===== config.mk =====
export PLATFORM = asap7
export DESIGN_NAME = sdram_port_arbiter_flat
export DESIGN_NICKNAME = d
export VERILOG_FILES = /design/src/rtl/sdram_arb_pkg.sv /design/src/rtl/sdram_port_arbiter_if.sv /design/src/rtl/sdram_rd_outst_cnt.sv /design/src/rtl/sdram_port_arbiter.sv /design/src/flat_wrapper.sv
export SDC_FILE = /design/constraint.sdc
export NUM_CORES = 1
export LEC_CHECK = 0
export CORE_ASPECT_RATIO = 1.25
export CORE_MARGIN = 1
export CORE_UTILIZATION = 40
export CORNER = BC
export CTS_CLUSTER_DIAMETER = 40
export DETAILED_ROUTE_END_ITERATION = 8
export DONT_BUFFER_PORTS = 1
export SLEW_MARGIN = 20
export SYNTH_ARGS = -nofsm -noshare
export SYNTH_HDL_FRONTEND = slang
export SYNTH_SLANG_ARGS = --single-unit

===== constraint.sdc =====
# times in ps, capacitances in fF
create_clock -name in_clk -period 270 [get_ports in_clk]
set_input_delay 54 -clock in_clk [delete_from_list [all_inputs] [get_ports in_clk]]
set_output_delay 54 -clock in_clk [all_outputs]
set_load 5 [all_outputs]

===== src/rtl/sdram_arb_pkg.sv =====
// Shared encodings and parameter defaults for the two-port SDRAM arbiter.
// Grant encodings follow the {rd,wr} bit order of the grant status port.
package sdram_arb_pkg;

    localparam int BURST_LEN_DEF = 8;
    localparam int MAX_OUTST_DEF = 8;

    localparam logic [1:0] ST_IDLE     = 2'd0;
    localparam logic [1:0] ST_WR_BURST = 2'd1;
    localparam logic [1:0] ST_RD_BURST = 2'd2;

    localparam logic [1:0] GNT_NONE = 2'b00;
    localparam logic [1:0] GNT_WR   = 2'b01;
    localparam logic [1:0] GNT_RD   = 2'b10;

    typedef enum logic {
        LAST_WR = 1'b0,
        LAST_RD = 1'b1
    } last_grant_e;

    function automatic logic [1:0] grant_of(input logic [1:0] state);
        case (state)
            ST_WR_BURST: return GNT_WR;
            ST_RD_BURST: return GNT_RD;
            default:     return GNT_NONE;
        endcase
    endfunction

endpackage


===== src/rtl/sdram_port_arbiter_if.sv =====
// Requester, SDRAM-controller and status signals of the port arbiter.
// master = arbiter side, slave = requesters/controller/observer side.
interface sdram_port_arbiter_if #(
    parameter int ADDR_W = 25,
    parameter int DATA_W = 16
);
    logic              wr_req;
    logic [ADDR_W-1:0] wr_addr;
    logic [DATA_W-1:0] wr_data;
    logic              wr_ack;

    logic              rd_req;
    logic [ADDR_W-1:0] rd_addr;
    logic              rd_ack;
    logic [DATA_W-1:0] rd_data;
    logic              rd_valid;

    logic [ADDR_W-1:0] mem_addr;
    logic              mem_write;
    logic              mem_read;
    logic [DATA_W-1:0] mem_writedata;
    logic              mem_waitrequest;
    logic [DATA_W-1:0] mem_readdata;
    logic              mem_readdatavalid;

    logic [1:0]        grant;
    logic              busy;

    modport master (
        input  wr_req, wr_addr, wr_data, rd_req, rd_addr,
               mem_waitrequest, mem_readdata, mem_readdatavalid,
        output wr_ack, rd_ack, rd_data, rd_valid,
               mem_addr, mem_write, mem_read, mem_writedata, grant, busy
    );

    modport slave (
        output wr_req, wr_addr, wr_data, rd_req, rd_addr,
               mem_waitrequest, mem_readdata, mem_readdatavalid,
        input  wr_ack, rd_ack, rd_data, rd_valid,
               mem_addr, mem_write, mem_read, mem_writedata, grant, busy
    );

endinterface


===== src/rtl/sdram_rd_outst_cnt.sv =====
// Count of read words accepted by the SDRAM controller but not yet returned.
// Saturation of spurious returns is the caller's job (gate dec_i at zero).
module sdram_rd_outst_cnt
    import sdram_arb_pkg::*;
#(
    parameter int MAX_OUTST = MAX_OUTST_DEF,
    parameter int CNT_W     = $clog2(MAX_OUTST) + 1
) (
    input  logic             in_clk,
    input  logic             in_reset,
    input  logic             inc_i,
    input  logic             dec_i,
    output logic             full_o,
    output logic [CNT_W-1:0] count_o
);

    logic [CNT_W-1:0] count_q, count_d;

    always_comb begin
        count_d = count_q;
        if (inc_i && !dec_i) begin
            count_d = count_q + CNT_W'(1);
        end else if (dec_i && !inc_i) begin
            count_d = count_q - CNT_W'(1);
        end
    end

    always_ff @(posedge in_clk or posedge in_reset) begin
        if (in_reset) begin
            count_q <= '0;
        end else begin
            count_q <= count_d;
        end
    end

    assign full_o  = (count_q >= CNT_W'(MAX_OUTST));
    assign count_o = count_q;

endmodule


===== src/rtl/sdram_port_arbiter.sv =====
// Round-robin arbiter sharing one SDRAM controller port between a write
// requester (image loader) and a read requester (VGA prefetch).
//
// state       | meaning
// ST_IDLE     | no owner; arbitrate on wr_req/rd_req, burst count cleared
// ST_WR_BURST | write requester drives the memory port
// ST_RD_BURST | read requester drives the memory port (throttled by outst)
module sdram_port_arbiter
    import sdram_arb_pkg::*;
#(
    parameter int ADDR_W    = 25,
    parameter int DATA_W    = 16,
    parameter int BURST_LEN = BURST_LEN_DEF,
    parameter int MAX_OUTST = MAX_OUTST_DEF
) (
    input  logic                 in_clk,
    input  logic                 in_reset,
    sdram_port_arbiter_if.master bus
);

    localparam int BC_W  = $clog2(BURST_LEN + 1);
    localparam int CNT_W = $clog2(MAX_OUTST) + 1;

    logic [1:0]        state_q, state_d;
    logic [BC_W-1:0]   burst_cnt_q, burst_cnt_d;
    last_grant_e       last_q, last_d;

    logic              wr_go, rd_go, wr_acc, rd_acc, accept, own_req;
    logic              rd_full, rd_dec;
    logic [CNT_W-1:0]  outst_cnt;
    logic [ADDR_W-1:0] addr_mux;
    logic [DATA_W-1:0] wdata_mux;

    // Strobes depend on live request inputs; nothing on the requester side is latched.
    assign wr_go  = (state_q == ST_WR_BURST) && bus.wr_req;
    assign rd_go  = (state_q == ST_RD_BURST) && bus.rd_req && !rd_full;
    assign wr_acc = wr_go && !bus.mem_waitrequest;
    assign rd_acc = rd_go && !bus.mem_waitrequest;
    assign accept = wr_acc || rd_acc;

    assign own_req = (state_q == ST_WR_BURST) ? bus.wr_req : bus.rd_req;
    assign rd_dec  = bus.mem_readdatavalid && (outst_cnt != '0);

    sdram_rd_outst_cnt #(
        .MAX_OUTST (MAX_OUTST),
        .CNT_W     (CNT_W)
    ) u_outst (
        .in_clk   (in_clk),
        .in_reset (in_reset),
        .inc_i    (rd_acc),
        .dec_i    (rd_dec),
        .full_o   (rd_full),
        .count_o  (outst_cnt)
    );

    always_comb begin
        addr_mux  = '0;
        wdata_mux = '0;
        case (state_q)
            ST_WR_BURST: begin
                addr_mux  = bus.wr_addr;
                wdata_mux = bus.wr_data;
            end
            ST_RD_BURST: addr_mux = bus.rd_addr;
            default: ;
        endcase
    end

    always_comb begin
        state_d     = state_q;
        burst_cnt_d = burst_cnt_q;
        last_d      = last_q;
        case (state_q)
            ST_IDLE: begin
                burst_cnt_d = '0;
                if (bus.wr_req && bus.rd_req) begin
                    state_d = (last_q == LAST_RD) ? ST_WR_BURST : ST_RD_BURST;
                end else if (bus.wr_req) begin
                    state_d = ST_WR_BURST;
                end else if (bus.rd_req) begin
                    state_d = ST_RD_BURST;
                end
            end
            ST_WR_BURST, ST_RD_BURST: begin
                if (accept) begin
                    burst_cnt_d = burst_cnt_q + BC_W'(1);
                end
                if (!own_req || (accept && burst_cnt_q == BC_W'(BURST_LEN - 1))) begin
                    state_d     = ST_IDLE;
                    burst_cnt_d = '0;
                    last_d      = (state_q == ST_RD_BURST) ? LAST_RD : LAST_WR;
                end
            end
            default: begin
                state_d     = ST_IDLE;
                burst_cnt_d = '0;
            end
        endcase
    end

    always_ff @(posedge in_clk or posedge in_reset) begin
        if (in_reset) begin
            state_q     <= ST_IDLE;
            burst_cnt_q <= '0;
            last_q      <= LAST_RD;
        end else begin
            state_q     <= state_d;
            burst_cnt_q <= burst_cnt_d;
            last_q      <= last_d;
        end
    end

    assign bus.mem_write     = wr_go;
    assign bus.mem_read      = rd_go;
    assign bus.wr_ack        = wr_acc;
    assign bus.rd_ack        = rd_acc;
    assign bus.mem_addr      = addr_mux;
    assign bus.mem_writedata = wdata_mux;
    assign bus.rd_data       = bus.mem_readdata;
    assign bus.rd_valid      = bus.mem_readdatavalid;
    assign bus.grant         = grant_of(state_q);
    assign bus.busy          = (state_q != ST_IDLE);

endmodule


===== src/flat_wrapper.sv =====
// flat-port wrapper written by rule: the top's interface ports become plain ports
module sdram_port_arbiter_flat import sdram_arb_pkg::*;
#(
    parameter int ADDR_W    = 25,
    parameter int DATA_W    = 16,
    parameter int BURST_LEN = BURST_LEN_DEF,
    parameter int MAX_OUTST = MAX_OUTST_DEF
)
  (in_clk, in_reset, bus_wr_req, bus_wr_addr, bus_wr_data, bus_rd_req, bus_rd_addr, bus_mem_waitrequest, bus_mem_readdata, bus_mem_readdatavalid, bus_wr_ack, bus_rd_ack, bus_rd_data, bus_rd_valid, bus_mem_addr, bus_mem_write, bus_mem_read, bus_mem_writedata, bus_grant, bus_busy);
  sdram_port_arbiter_if #(.ADDR_W(ADDR_W), .DATA_W(DATA_W)) bus_i ();
  input  logic in_clk;
  input  logic in_reset;
  input wire logic [$bits(bus_i.wr_req)-1:0] bus_wr_req;
  input wire logic [$bits(bus_i.wr_addr)-1:0] bus_wr_addr;
  input wire logic [$bits(bus_i.wr_data)-1:0] bus_wr_data;
  input wire logic [$bits(bus_i.rd_req)-1:0] bus_rd_req;
  input wire logic [$bits(bus_i.rd_addr)-1:0] bus_rd_addr;
  input wire logic [$bits(bus_i.mem_waitrequest)-1:0] bus_mem_waitrequest;
  input wire logic [$bits(bus_i.mem_readdata)-1:0] bus_mem_readdata;
  input wire logic [$bits(bus_i.mem_readdatavalid)-1:0] bus_mem_readdatavalid;
  output wire logic [$bits(bus_i.wr_ack)-1:0] bus_wr_ack;
  output wire logic [$bits(bus_i.rd_ack)-1:0] bus_rd_ack;
  output wire logic [$bits(bus_i.rd_data)-1:0] bus_rd_data;
  output wire logic [$bits(bus_i.rd_valid)-1:0] bus_rd_valid;
  output wire logic [$bits(bus_i.mem_addr)-1:0] bus_mem_addr;
  output wire logic [$bits(bus_i.mem_write)-1:0] bus_mem_write;
  output wire logic [$bits(bus_i.mem_read)-1:0] bus_mem_read;
  output wire logic [$bits(bus_i.mem_writedata)-1:0] bus_mem_writedata;
  output wire logic [$bits(bus_i.grant)-1:0] bus_grant;
  output wire logic [$bits(bus_i.busy)-1:0] bus_busy;
  assign bus_i.wr_req = bus_wr_req;
  assign bus_i.wr_addr = bus_wr_addr;
  assign bus_i.wr_data = bus_wr_data;
  assign bus_i.rd_req = bus_rd_req;
  assign bus_i.rd_addr = bus_rd_addr;
  assign bus_i.mem_waitrequest = bus_mem_waitrequest;
  assign bus_i.mem_readdata = bus_mem_readdata;
  assign bus_i.mem_readdatavalid = bus_mem_readdatavalid;
  assign bus_wr_ack = bus_i.wr_ack;
  assign bus_rd_ack = bus_i.rd_ack;
  assign bus_rd_data = bus_i.rd_data;
  assign bus_rd_valid = bus_i.rd_valid;
  assign bus_mem_addr = bus_i.mem_addr;
  assign bus_mem_write = bus_i.mem_write;
  assign bus_mem_read = bus_i.mem_read;
  assign bus_mem_writedata = bus_i.mem_writedata;
  assign bus_grant = bus_i.grant;
  assign bus_busy = bus_i.busy;
  sdram_port_arbiter #(.ADDR_W(ADDR_W), .DATA_W(DATA_W), .BURST_LEN(BURST_LEN), .MAX_OUTST(MAX_OUTST)) u_core (.in_clk(in_clk), .in_reset(in_reset), .bus(bus_i));
endmodule

# Yosys cells after proc, flatten, opt, wreduce, memory -nomap -nowiden
# Index checks and enable logic that the tools add are counted.
# classes
n_mux	16
n_reduce_logical	24
addsub	3
eq_ne	6
order_cmp	1
# ops
op	count
$pmux 25 s2	1
$mux 4	5
$mux 16	1
$logic_and 1x1->1	10
$mux 2	5
$add 4x1->4 const B	2
$pmux 2 s2	2
$logic_not 1->1	5
$eq 4x3->1 const B	1
$ge 4x4->1 const B	1
$ne 4x3->1 const B	1
$reduce_and 2->1	2
$reduce_bool 2->1	2
$reduce_bool 4->1	1
$sub 4x1->4 const B	1
$ne 3x1->1 const B	1
$eq 2x1->1 const B	1
$eq 2x2->1 const B	1
$logic_not 2->1	1
$logic_or 1x1->1	2
$mux 1	2
$ne 2x1->1 const B	1
$reduce_or 2->1	1
# word_totals
elab_cells	54
ff_bits	11
input_bits	88
out_inout_bits	65

# Depth between registers and ports, before layout
# Gate-level depths: netlist of the first run.
# logic_depth
word_depth	9
mapped_depth	6

# Hierarchy
# From an unflattened synthesis of the first run, not the netlist that was laid out.
# unflattened
cells_unflattened	143
area_unflattened_um2	16.738
# by_module_without_submodules
module	n_inst	area_per_inst_um2	cells_per_inst
sdram_port_arbiter	1	13.035	116
sdram_rd_outst_cnt	1	3.703	27

# Least setup slack after synthesis of the first run
# No wires, ideal clock.
# synth_path
path_type	reg2out
startpoint	register u_core.state_q[0]
endpoint	output bus_mem_addr[16]
arrival_time_ps	177.8
required_time_ps	216.0
path_stages_with_launch	7
path_buffers	3
setup_slack_ps	38.2
cell_sequence	DFFASRHQNx1 INVx1 BUFx3 AND2x2 BUFx2 BUFx3 AO22x1
# synth_via
elab_chain_len	2
# synth_lines
item	line	rtl
from (decl)	sdram_port_arbiter.sv:24	logic [1:0] state_q, state_d;
from (signal assigned)	sdram_port_arbiter.sv:107	state_q <= state_d;
$eq 2x2->1 or $eq 2x1->1 (tied branches)	sdram_port_arbiter.sv:59	case (state_q)
$pmux 25 s2 *	sdram_port_arbiter.sv:59	
to (decl)	flat_wrapper.sv:25	output wire logic [$bits(bus_i.mem_addr)-1:0] bus_mem_addr;
# Mark *: on every way between the ends. The rest lies on a longest branch, timed or not.

# Worst setup path in the final report of the first run
# layout_path
startpoint	register u_core.state_q[0]
endpoint	output bus_rd_ack
# layout_via
elab_chain_len	4
# layout_lines
item	line	rtl
$eq 2x2->1	sdram_port_arbiter.sv:36	assign rd_go = (state_q == ST_RD_BURST) && bus.rd_req && !rd_full;
$logic_and 1x1->1 (2 in series)	sdram_port_arbiter.sv:36	
$logic_and 1x1->1	sdram_port_arbiter.sv:38	assign rd_acc = rd_go && !bus.mem_waitrequest;
to (decl)	flat_wrapper.sv:22	output wire logic [$bits(bus_i.rd_ack)-1:0] bus_rd_ack;
# Every way passes these cells.

==> impl_results.md, run 1 <==
* Status: finished, final reports clean
* Average wire length per cell after detail routing at between 2 and 2.5 µm
* Total power per unit cell area at between 20000 and 30000 nW/µm²
* Total number of H-tree levels at 1
* Maximum resistive drop on vdd at 8530 µV
* Master cell of the clock root buffer: BUFx2_ASAP7_75t_R
* Pwr Total at ~0.52 mW
* Post-Layout Cell Count at between 150 and 200
* Number of setup violations in the final report at 0
* Number of design-rule violations left by the first detailed-router iteration at 24
* Synthesis-to-layout area growth at 2.13%
* Via density per instance at between 7 and 8
* Post-CTS clock slew at the launch and capture registers of the worst setup and hold paths at between 15 and 20 ps
* Number of diodes at 0
* Placed cell count at 185
* Maximum fanout along the worst path at 18
* Time the final worst path needs with I/O delays and setup at between 200 and 300 ps
* Routability congestion estimate from global placement at roughly 0.57
* DRC viols at 0
* Number of global-route vias before repair at approximately 1400
* Highest-count cells in the layout ignoring fill and taps: AO22x1_ASAP7_75t_R (25), AND3x1_ASAP7_75t_R (23), INVx1_ASAP7_75t_R (14), DFFASRHQNx1_ASAP7_75t_R (11), TIEHIx1_ASAP7_75t_R (11)
* Clock skew at 1.45 ps
* Avg Cell Area, Syn at 0.115 µm²
* CTS Sinks at 11
* CP Cell Sequence: INVx1 -> BUFx3 -> OR4x2 -> INVx1
* Leakage power figure at between 7 and 8 nW
* Post-route antenna net violation count at 0
* GRT Overall Usage at 0.0713
* Worst endpoint required time at approximately 220 ps
* Most common cell after layout, fill and taps aside: AO22x1_ASAP7_75t_R
* Synth Register Bits at 11
* Detailed-placement wirelength estimate at between 300 and 400 µm
* Critical path capture point type: primary output
* Number of buffers added by the clock tree synthesis step at 3
* RSZ-0062 raised after global routing: false
* Cell count after synthesis at ~150
* Number of cells on the worst reg-to-reg path at 6
* Share of the cycle needed by the critical path after routing at 0.940
* Classification of the worst-slack hold path: in -> reg
* Buffer count from post-CTS setup fixing at 0
* Yosys warnings at 1
* Detailed-route wire length at 456 µm
* Placed cell areas at about 17 µm²
* Slew at the pin closest to its max-slew limit at ~70 ps
* Number of cells upsized or downsized after cts at 0
* Delay of the slowest critical-path stage at around 58 ps
* Wire length of the first global-routing pass at 665 µm
* R2R setup slack at 57 ps
* Number of slew-limit violations in the final report at 0
* Cell area after layout at around 17 µm²
* I/O pin total at approximately 150
* GRT Residual Overflow at 0
* Via count at between 1000 and 1500
* Row Count at 26
* Startpoint of the lowest-slack hold path: bus_rd_req
* Max Clk Rate at 3940 MHz
* Total negative setup slack at 0 ps
* Cell area after synthesis at 17.1 µm²
* Die ar. at 73.1 µm²
* Critical path arrival at approximately 200 ps
* Drt first pass iters at 3
* Startpoint type of the worst setup path: flop
* Count of different cell masters after synthesis at 26
* Die Ht at approximately 9.3 µm
* Worst-case headroom to the max-slew limit at 0.782
* Cell occurring most often along the worst timing path: INVx1_ASAP7_75t_R
* Post-synthesis sequential area ratio at 0.244
* Clock insertion delay at the later pin of the skew report at around 30 ps
* Cell type of the slowest stage on the worst timing path: DFFASRHQNx1_ASAP7_75t_R
* Category of the most critical setup path: reg -> out
* Number of buffers on the longest clock path at 2
* Quantity of I/O buffers inserted on ports at 0
* Hold Vio Cnt, Final at 0
* Fin nets at ~230
* Post-Place Worst Slack at between 50 and 60 ps
* Clock tree from TritonCTS: done
* Initial cell density of the core at 0.422
* Max cap viols at 0
* Area of the core at between 40 and 50 µm²
* Setup crit start: u_core.state_q[0]$_DFFE_PP0P_
* DIE WIDTH at roughly 7.9 µm
* # hold bufs at CTS at 0
* Final critical-path setup slack at 16.1 ps
* Start of the worst register-to-register path: u_core.state_q[0]$_DFFE_PP0P_
* Largest net degree at the start of global routing at 30
* Layout cell share with drive strength beyond 1 at 0.175
* Hold path depth at 1
==> logic make-up after synthesis <==
group                  count (synthesis)  synth area share
AO/OA/AOI/OAI                         45             0.318
XOR/XNOR                               3            0.0281
buffers and inverters                 43             0.161
flip-flops                            11             0.244
other                                  1           0.00256
AND/OR/NAND/NOR                       46             0.247
==> final cells by class <==
| class | instances | area [µm²] |
|---|---|---|
| timing repair buffer | 3 | 0.262 |
| tap | 52 | 1.52 |
| fill | 209 | 23.1 |
| inverter | 14 | 0.612 |
| sequential | 11 | 4.17 |
| multi-input combinational | 94 | 10.1 |
| tie | 11 | 0.481 |
| clock buffer | 4 | 0.292 |
==> per-stage QoR <==
| step | hold slack (ps) | utilization |
|---|---|---|
| floorplan | 45.7 | - |
| global placement | 49.1 | 0.424 |
| detailed placement | 49.5 | 0.424 |
| CTS | 21.7 | 0.431 |
| global route | 20.7 | 0.431 |
| finish | 22.2 | 0.431 |
==> cell usage after synthesis <==
cell type | count | share of area
BUFx2_ASAP7_75t_R | 27 | 0.11
AO22x1_ASAP7_75t_R | 25 | 0.19
AND3x1_ASAP7_75t_R | 23 | 0.12
INVx1_ASAP7_75t_R | 14 | 0.036
DFFASRHQNx1_ASAP7_75t_R | 11 | 0.24
AO21x1_ASAP7_75t_R | 6 | 0.031
OA21x2_ASAP7_75t_R | 6 | 0.036
AND2x2_ASAP7_75t_R | 5 | 0.026
OR3x1_ASAP7_75t_R | 5 | 0.026
AND4x1_ASAP7_75t_R | 3 | 0.018
NOR2x1_ASAP7_75t_R | 3 | 0.015
AOI21x1_ASAP7_75t_R | 2 | 0.014
BUFx3_ASAP7_75t_R | 2 | 0.010
NAND2x1_ASAP7_75t_R | 2 | 0.010
OAI21x1_ASAP7_75t_R | 2 | 0.014
OR4x1_ASAP7_75t_R | 2 | 0.012
XOR2x2_ASAP7_75t_R | 2 | 0.019
AO32x1_ASAP7_75t_R | 1 | 0.0068
AOI211x1_ASAP7_75t_R | 1 | 0.010
NAND3x1_ASAP7_75t_R | 1 | 0.0094
OA211x2_ASAP7_75t_R | 1 | 0.0068
OA22x2_ASAP7_75t_R | 1 | 0.0085
OR4x2_ASAP7_75t_R | 1 | 0.0068
OR5x1_ASAP7_75t_R | 1 | 0.0068
TIEHIx1_ASAP7_75t_R | 1 | 0.0026
XNOR2x2_ASAP7_75t_R | 1 | 0.0094
==> flip-flops by register name, summed over array words and instances (netlist names) <==
register,count
u_core.burst_cnt_q,4
u_core.state_q,2
u_core.last_q,1
u_core.u_outst.count_o,4
==> worst max-delay path, delay by kind of cell (launching register included) <==
family / cells / cell delay (ps)
AND/OR/NAND/NOR: 1 / 41
flip-flops: 1 / 58
buffers and inverters: 3 / 70
==> final timing paths <==
| path | endpoint |
|---|---|
| worst max-delay path | bus_rd_ack |
| worst max register to register | u_core.u_outst.count_o[2]$_DFFE_PP0P_ |
| max in group asynchronous | u_core.last_q$_DFFE_PP1P_ |
| min in group asynchronous | u_core.u_outst.count_o[0]$_DFFE_PP0P_ |
| worst min-delay path | u_core.state_q[1]$_DFFE_PP0P_ |
| worst min register to register | u_core.u_outst.count_o[3]$_DFFE_PP0P_ |
==> routing by layer <==
layer	global-route usage	vias up	wire length [µm]
M1	-	486	-
M3	0.126	169	170
M7	0	-	0
M5	0.0513	14	59
M4	0.0556	76	108
M6	0.00847	0	2
M2	0.120	657	115
==> where the power goes <==
part	total, mW	internal (mW)	switching (mW)
combinational	0.364	0.119	0.245
sequential	0.113	0.0765	0.0361
clock	0.0404	0.0196	0.0208
total	0.517	0.215	0.302
(Power assumes the default switching activity.)
==> run 2, diff against run 1 <==
- ABC_AREA: not set -> 1
==> impl_results.md, run 2 <==
* Status: finished, final reports clean
* Synth Register Bits at 11 (unchanged)
* Number of design-rule violations left by the first detailed-router iteration at 15 (-38%)
* Via count at 1376 (-1.9%)
* Cell area after synthesis at 18.6 µm² (+8.7%)
* Max Clk Rate at 4060 MHz (+3.0%)
* Placed cell areas at 19.0 µm² (+10%)
* Placed cell count at 200 (+8.1%)
* Cell type of the slowest stage on the worst timing path: DFFASRHQNx1_ASAP7_75t_R
* Switching power at 0.379 mW (+26%)
* Classification of the worst-slack hold path: in -> async
* Worst-case headroom to the max-slew limit at 0.772 (-0.00954)
* Number of buffers on the longest clock path at 2 (unchanged)
* Category of the most critical setup path: reg -> out
* Quantity of I/O buffers inserted on ports at 0 (unchanged)
* Hold Vio Cnt, Final at 0 (unchanged)
* Most common cell after layout, fill and taps aside: AO22x1_ASAP7_75t_R
* Row Count at 27 (+3.8%)
* Area of the core at 44.1 µm² (+8.7%)
* Clock skew at 1.61 ps (+0.163 ps)
* Proportion of register bits with asynchronous set or reset after synthesis at 1.00 (unchanged)
* GRT Residual Overflow at 0 (unchanged)
* M2 capacity usage during global routing at 0.112 (-0.00786)
* Internal power at 0.241 mW (+12%)
* CP Cell Sequence: NAND2x2 -> INVx2 -> AO22x1
* Leakage power figure at 9.18 nW (+17%)
* Slew at the pin closest to its max-slew limit at 72.9 ps (+3.05 ps)
* Via density per instance at 6.75 (-9.1%)
* I/O pin total at 153 (unchanged)
* Synthesis-to-layout area growth at 3.61%
* Yosys warnings at 1 (unchanged)
* Clock insertion delay at the later pin of the skew report at 30 ps (about the same)
* M2 Routed Length at 122 µm (+6.1%)
* Hold slack final at 26.4 ps (+4.18 ps)
* Number of slew-limit violations in the final report at 0 (unchanged)
* Master cell of the clock root buffer: BUFx2_ASAP7_75t_R
* Relative contribution of combinational cells to total power at 0.762 (+0.058)
* Startpoint type of the worst setup path: flop
* GRT Overall Usage at 0.0719 (+0.000604)
* Maximum fanout along the worst path at 27 (+9)
* Layout cell share with drive strength beyond 1 at 0.187 (+0.0115)
* RSZ-0062 raised after global routing: false
* Final critical-path setup slack at 23.5 ps (+7.40 ps)
* Post-route antenna net violation count at 0 (unchanged)
* Combined buffer and inverter count along the critical path at 1 (-2)
* Detailed-route wire length at 481 µm (+5.5%)
* Clock tree from TritonCTS: done
* Reg power frac at 0.173 (-0.045)
* Share of the cycle needed by the critical path after routing at 0.913 (-0.0274)
* Most frequent cells after synthesis: AO22x1_ASAP7_75t_R (25), BUFx2_ASAP7_75t_R (25), AND3x1_ASAP7_75t_R (18)
* Number of global-route vias before repair at 1365 (+0.59%)
* Most congested layer reported by global routing: M3
* Number of setup violations in the final report at 0 (unchanged)
* Number of diodes at 0 (unchanged)
* Post-synthesis sequential area ratio at 0.224 (-0.0195)
* Length of routed M4 wiring at 84 µm (-22%)
* Count of different cell masters after synthesis at 26 (unchanged)
* Area share of the largest cell type after synthesis at 0.224 (-0.0195)
* Delay of the slowest critical-path stage at 62 ps (+3 ps)
* Initial cell density of the core at 0.422 (about the same)
* Max cap viols at 0 (unchanged)
* Number of cells upsized or downsized after cts at 0 (unchanged)
* CP delay by family, top: flip-flops
* Synth Flop Type: DFFASRHQNx1_ASAP7_75t_R
* Die ar. at 77.9 µm² (+6.6%)
* Area leader, netlist: DFFASRHQNx1_ASAP7_75t_R
* Drt first pass iters at 2 (-1)
* Post-Layout Cell Count at 204 (+7.9%)
* DRC viols at 0 (unchanged)
* Global-route M4 utilization at 0.0509 (-0.00469)
* Buffer count from post-CTS setup fixing at 0 (unchanged)
* Area contributors post-synth: DFFASRHQNx1_ASAP7_75t_R (22%), AO22x1_ASAP7_75t_R (18%), BUFx2_ASAP7_75t_R (9.8%), AND3x1_ASAP7_75t_R (8.5%), NAND2x1_ASAP7_75t_R (6.1%)
* Fraction of power spent switching nets at 0.611 (+0.0274)
* Number of buffers added by the clock tree synthesis step at 3 (unchanged)
* Total negative setup slack at 0 ps (unchanged)
* Wire length of the first global-routing pass at 699 µm (+5.1%)
* Detailed-placement wirelength estimate at 430 µm (+8.3%)
* Total power per unit cell area at 32200 nW/µm² (+8.8%)
* Critical path capture point type: primary output
* Avg Cell Area, Syn at 0.118 µm² (+2.5%)
* DIE WIDTH at 8.10 µm (+3.2%)
* Die Ht at 9.62 µm (+3.3%)
* Fin nets at 239 (+5.8%)
* Largest net degree at the start of global routing at 28 (-6.7%)
* Post-CTS clock slew at the launch and capture registers of the worst setup and hold paths at 15 ps (about the same)
* Cell count after synthesis at 158 (+6.0%)
* CTS Sinks at 11 (unchanged)
* Highest-count cells in the layout ignoring fill and taps: AO22x1_ASAP7_75t_R (25), AND3x1_ASAP7_75t_R (18), INVx1_ASAP7_75t_R (13), NAND2x1_ASAP7_75t_R (13)
* Critical path arrival at 193 ps (-7 ps)
* Setup crit start: u_core.state_q[0]$_DFFE_PP0P_
* Share of total power in the clock network at 0.065 (-0.013)
* M3 wire len at 201 µm (+18%)
* Total number of H-tree levels at 1 (unchanged)
* Start of the worst register-to-register path: u_core.state_q[0]$_DFFE_PP0P_
* Time the final worst path needs with I/O delays and setup at 247 ps (-7.40 ps)
* Average wire length per cell after detail routing at 2.36 µm (-2.3%)
* Maximum resistive drop on vdd at 4130 µV (-52%)
* GR M3 Demand/Resource at 0.137 (+0.0112)
* Routability congestion estimate from global placement at 0.584 (+2.0%)
* # hold bufs at CTS at 0 (unchanged)
* Number of filler cells placed in the layout at 228 (+9.1%)
* Post-Place Worst Slack at 35.5 ps (-15.0 ps)
* Worst endpoint required time at 216 ps (about the same)
* Cell area after layout at 19.3 µm² (+10%)
[run 2: cell count changes in the layout (fill, tap and decap cells not counted), moves of 3 or more]
cell,change
OA21x2_ASAP7_75t_R,-6
INVx2_ASAP7_75t_R,+5
XOR2x1_ASAP7_75t_R,+4
OAI21x1_ASAP7_75t_R,+7
AND2x2_ASAP7_75t_R,-3
NOR2x1_ASAP7_75t_R,+3
AND3x1_ASAP7_75t_R,-5
NAND2x1_ASAP7_75t_R,+11
OR3x1_ASAP7_75t_R,-5
[run 2: cells by family (layout without fill, tap and decap cells)]
family | Yosys count | count (layout) | share of synthesized area
AND/OR/NAND/NOR | 52 | 52 | 0.279
buffers and inverters | 46 | 28 | 0.163
AO/OA/AOI/OAI | 42 | 42 | 0.277
other | 1 | 11 | 0.00235
flip-flops | 11 | 11 | 0.224
XOR/XNOR | 6 | 6 | 0.0549
[run 2: worst paths after layout]
kind                                                         end  slack [ps]  depth (start not counted)
setup / recovery                                bus_mem_addr[11]          23                          3
hold / removal             u_core.u_outst.count_o[0]$_DFFE_PP0P_          26                          1
setup reg to reg           u_core.u_outst.count_o[1]$_DFFE_PP0P_          59                          7
hold reg to reg                        u_core.last_q$_DFFE_PP1P_          49                          2
max in group asynchronous              u_core.last_q$_DFFE_PP1P_         209                          1
min in group in_clk                u_core.state_q[1]$_DFFE_PP0P_          37                          4
[run 2: metrics by stage]
step                      total power [mW]   util
final                                0.620  0.437
after floorplan                      0.581      -
after CTS                            0.626  0.437
after global routing                 0.642  0.437
after global placement               0.580  0.430
after detailed placement             0.585  0.430
[run 2: layout make-up]
type                            count  area [µm²]  share of cell area
Inverter                           19       0.962              0.0499
Clock buffer                        4       0.292              0.0151
Tap cell                           54        1.57              0.0817
Sequential cell                    11        4.17               0.216
Timing Repair Buffer                5       0.437              0.0227
Multi-Input combinational cell    100        11.4               0.589
Tie cell                           11       0.481              0.0250
[run 2: routing by layer]
| layer | up-vias | share of wire |
|---|---|---|
| M7 | - | 0 |
| M6 | 0 | 0 |
| M5 | 4 | 0.15 |
| M4 | 87 | 0.17 |
| M3 | 163 | 0.42 |
| M2 | 637 | 0.25 |
| M1 | 485 | - |
[run 2: worst register-to-register path, stage delays in order (launching register included)]
cell and delay (ps):
DFFASRHQNx1_ASAP7_75t_R 62, NAND2x2_ASAP7_75t_R 28, NOR3x2_ASAP7_75t_R 29, NAND2x2_ASAP7_75t_R 29
AND2x4_ASAP7_75t_R 22, INVx2_ASAP7_75t_R 7, OR2x2_ASAP7_75t_R 17, OAI21x1_ASAP7_75t_R 6
[run 2: power groups by stage]
stage / Clock (mW) / Combinational (mW) / Sequential [mW]
2_1_floorplan: 0 / 0.488 / 0.0936
4_1_cts: 0.0415 / 0.477 / 0.107
3_5_place_dp: 0 / 0.476 / 0.109
3_3_place_gp: 0 / 0.472 / 0.108
6_report: 0.0405 / 0.473 / 0.107
5_1_grt: 0.0432 / 0.490 / 0.109
==> run 3, diff against run 2 <==
- ABC_AREA: 1 -> not set
- PLACE_DENSITY: not set -> 0.54
- SLEW_MARGIN: 20 -> not set
==> impl_results.md, run 3 (synthesis results as in run 1) <==
* Status: finished, final reports clean
* CTS Sinks at 11 (unchanged)
* CP delay by family, top: flip-flops
* Post-CTS clock slew at the launch and capture registers of the worst setup and hold paths at 17 ps (about the same)
* Startpoint type of the worst setup path: flop
* M2 Routed Length at 134 µm (+9.8%)
* Highest-count cells in the layout ignoring fill and taps: AO22x1_ASAP7_75t_R (25), AND3x1_ASAP7_75t_R (23), INVx1_ASAP7_75t_R (14), DFFASRHQNx1_ASAP7_75t_R (11), TIEHIx1_ASAP7_75t_R (11)
* Number of cells on the worst reg-to-reg path at 5 (-2)
* # hold bufs at CTS at 0 (unchanged)
* Time the final worst path needs with I/O delays and setup at 254 ps (+7.04 ps)
* CP Depth at 3 (unchanged)
* Via count at 1382 (+0.44%)
* Capture point of the worst reg-to-reg path: u_core.burst_cnt_q[3]$_DFFE_PP0P_
* GRT Overall Usage at 0.0691 (-0.00278)
* Final cell utilization of the core at 0.435 (-0.00223)
* Largest net degree at the start of global routing at 30 (+7.1%)
* R2R setup slack at 61 ps (+2 ps)
* CP Cell Sequence: INVx1 -> AND2x2 -> AO22x1
* Die ar. at 73.1 µm² (-6.2%)
* Number of slew-limit violations in the final report at 0 (unchanged)
* Worst endpoint required time at 216 ps (about the same)
* Maximum resistive drop on vdd at 9180 µV (+120%)
* Classification of the worst-slack hold path: in -> reg
* Placed cell areas at 17.2 µm² (-9.4%)
* Share of the cycle needed by the critical path after routing at 0.939 (+0.0261)
* Max Clk Rate at 3940 MHz (-2.8%)
* Total power per unit cell area at 30500 nW/µm² (-5.1%)
* Cell type of the slowest stage on the worst timing path: DFFASRHQNx1_ASAP7_75t_R
* Layout cell share with drive strength beyond 1 at 0.175 (-0.0115)
* Leakage power figure at 8.05 nW (-12%)
* Clock skew at 2.34 ps (+0.735 ps)
* Via density per instance at 7.31 (+8.4%)
* Worst-case headroom to the max-slew limit at 0.779 (+0.00646)
* Delay of the slowest critical-path stage at 58 ps (-3 ps)
* I/O pin total at 153 (unchanged)
* Total negative setup slack at 0 ps (unchanged)
* Drt first pass iters at 3 (+1)
* Clock tree from TritonCTS: done
* Clock insertion delay at the later pin of the skew report at 30 ps (about the same)
* Most common cell after layout, fill and taps aside: AO22x1_ASAP7_75t_R
* Start of the worst register-to-register path: u_core.state_q[1]$_DFFE_PP0P_
* Maximum fanout along the worst path at 29 (+7.4%)
* End of the critical path: bus_mem_addr[21]
* Hold slack final at 20.3 ps (-6.10 ps)
* Number of global-route vias before repair at 1285 (-5.9%)
* Number of design-rule violations left by the first detailed-router iteration at 28 (+13)
* RSZ-0062 raised after global routing: false
* Synthesis-to-layout area growth at 3.07%
* Slew at the pin closest to its max-slew limit at 70.9 ps (-2.07 ps)
* Master cell of the clock root buffer: BUFx2_ASAP7_75t_R
* Post-route antenna net violation count at 0 (unchanged)
* Area of the core at 40.6 µm² (-8.0%)
* DIE WIDTH at 7.85 µm (-3.1%)
* Total number of H-tree levels at 1 (unchanged)
* Critical path arrival at 200 ps (+7 ps)
* Number of buffers on the longest clock path at 2 (unchanged)
* Number of buffers added by the clock tree synthesis step at 3 (unchanged)
* Setup crit start: u_core.state_q[0]$_DFFE_PP0P_
* Row Count at 26 (-3.7%)
* Critical path capture point type: primary output
* DRC viols at 0 (unchanged)
* Number of setup violations in the final report at 0 (unchanged)
* Number of cells upsized or downsized after cts at 0 (unchanged)
* Die Ht at 9.31 µm (-3.2%)
* Quantity of I/O buffers inserted on ports at 0 (unchanged)
* Routability congestion estimate from global placement at 0.559 (-4.4%)
* M3 wire len at 153 µm (-24%)
* Max cap viols at 0 (unchanged)
* Buffer count from post-CTS setup fixing at 0 (unchanged)
* Pwr Total at 0.539 mW (-13%)
* Top routing layer used: M6
* Length of routed M4 wiring at 105 µm (+25%)
* Category of the most critical setup path: reg -> out
* Average wire length per cell after detail routing at 2.42 µm (+2.6%)
* Combined buffer and inverter count along the critical path at 1 (unchanged)
* GRT Residual Overflow at 0 (unchanged)
* Initial cell density of the core at 0.422 (about the same)
* Detailed-route wire length at 457 µm (-5.0%)
* Wire length of the first global-routing pass at 651 µm (-6.9%)
* Fin nets at 226 (-5.4%)
* Number of diodes at 0 (unchanged)
* Detailed-placement wirelength estimate at 387 µm (-10%)
* Hold Vio Cnt, Final at 0 (unchanged)
* Cell area after layout at 17.6 µm² (-8.5%)
==> run 3: report_power, final <==
group / internal (mW) / total (mW) / leakage [nW] / switching [mW]
Sequential: 0.0764 / 0.114 / 1.18 / 0.0379
Combinational: 0.119 / 0.363 / 6.51 / 0.244
Clock: 0.0397 / 0.0616 / 0.359 / 0.0219
Total: 0.235 / 0.539 / 8.05 / 0.304
==> run 3: final cells by class <==
type | instances | area, µm²
inverter | 14 | 0.612
multi-input combinational | 94 | 10.1
tap | 52 | 1.52
timing repair buffer | 3 | 0.262
fill | 210 | 22.9
clock buffer | 4 | 0.452
tie | 11 | 0.481
sequential | 11 | 4.17
==> run 3: metal layers <==
metal,GRT usage,up-vias
M7,0,-
M6,0.00565,0
M5,0.0450,10
M4,0.0579,81
M3,0.106,157
M2,0.138,648
M1,-,486
==> run 3: per-stage QoR <==
step / std cells / setup WS (ps)
finish: 189 / 16.4
global route: 189 / 8.75
CTS: 189 / 17.0
detailed placement: 185 / 53.3
global placement: 185 / 57.2
floorplan: 159 / 38.2
==> run 3: worst min-delay path by stage <==
stage | startpoint | end | cells past startpoint
floorplan | u_core.u_outst.count_o[3]$_DFFE_PP0P_ | u_core.u_outst.count_o[3]$_DFFE_PP0P_ | 1
global placement | u_core.burst_cnt_q[1]$_DFFE_PP0P_ | u_core.burst_cnt_q[1]$_DFFE_PP0P_ | 2
detailed placement | u_core.burst_cnt_q[1]$_DFFE_PP0P_ | u_core.burst_cnt_q[1]$_DFFE_PP0P_ | 2
CTS | bus_rd_req | u_core.state_q[1]$_DFFE_PP0P_ | 1
global route | bus_rd_req | u_core.state_q[1]$_DFFE_PP0P_ | 1
finish | bus_rd_req | u_core.state_q[1]$_DFFE_PP0P_ | 1
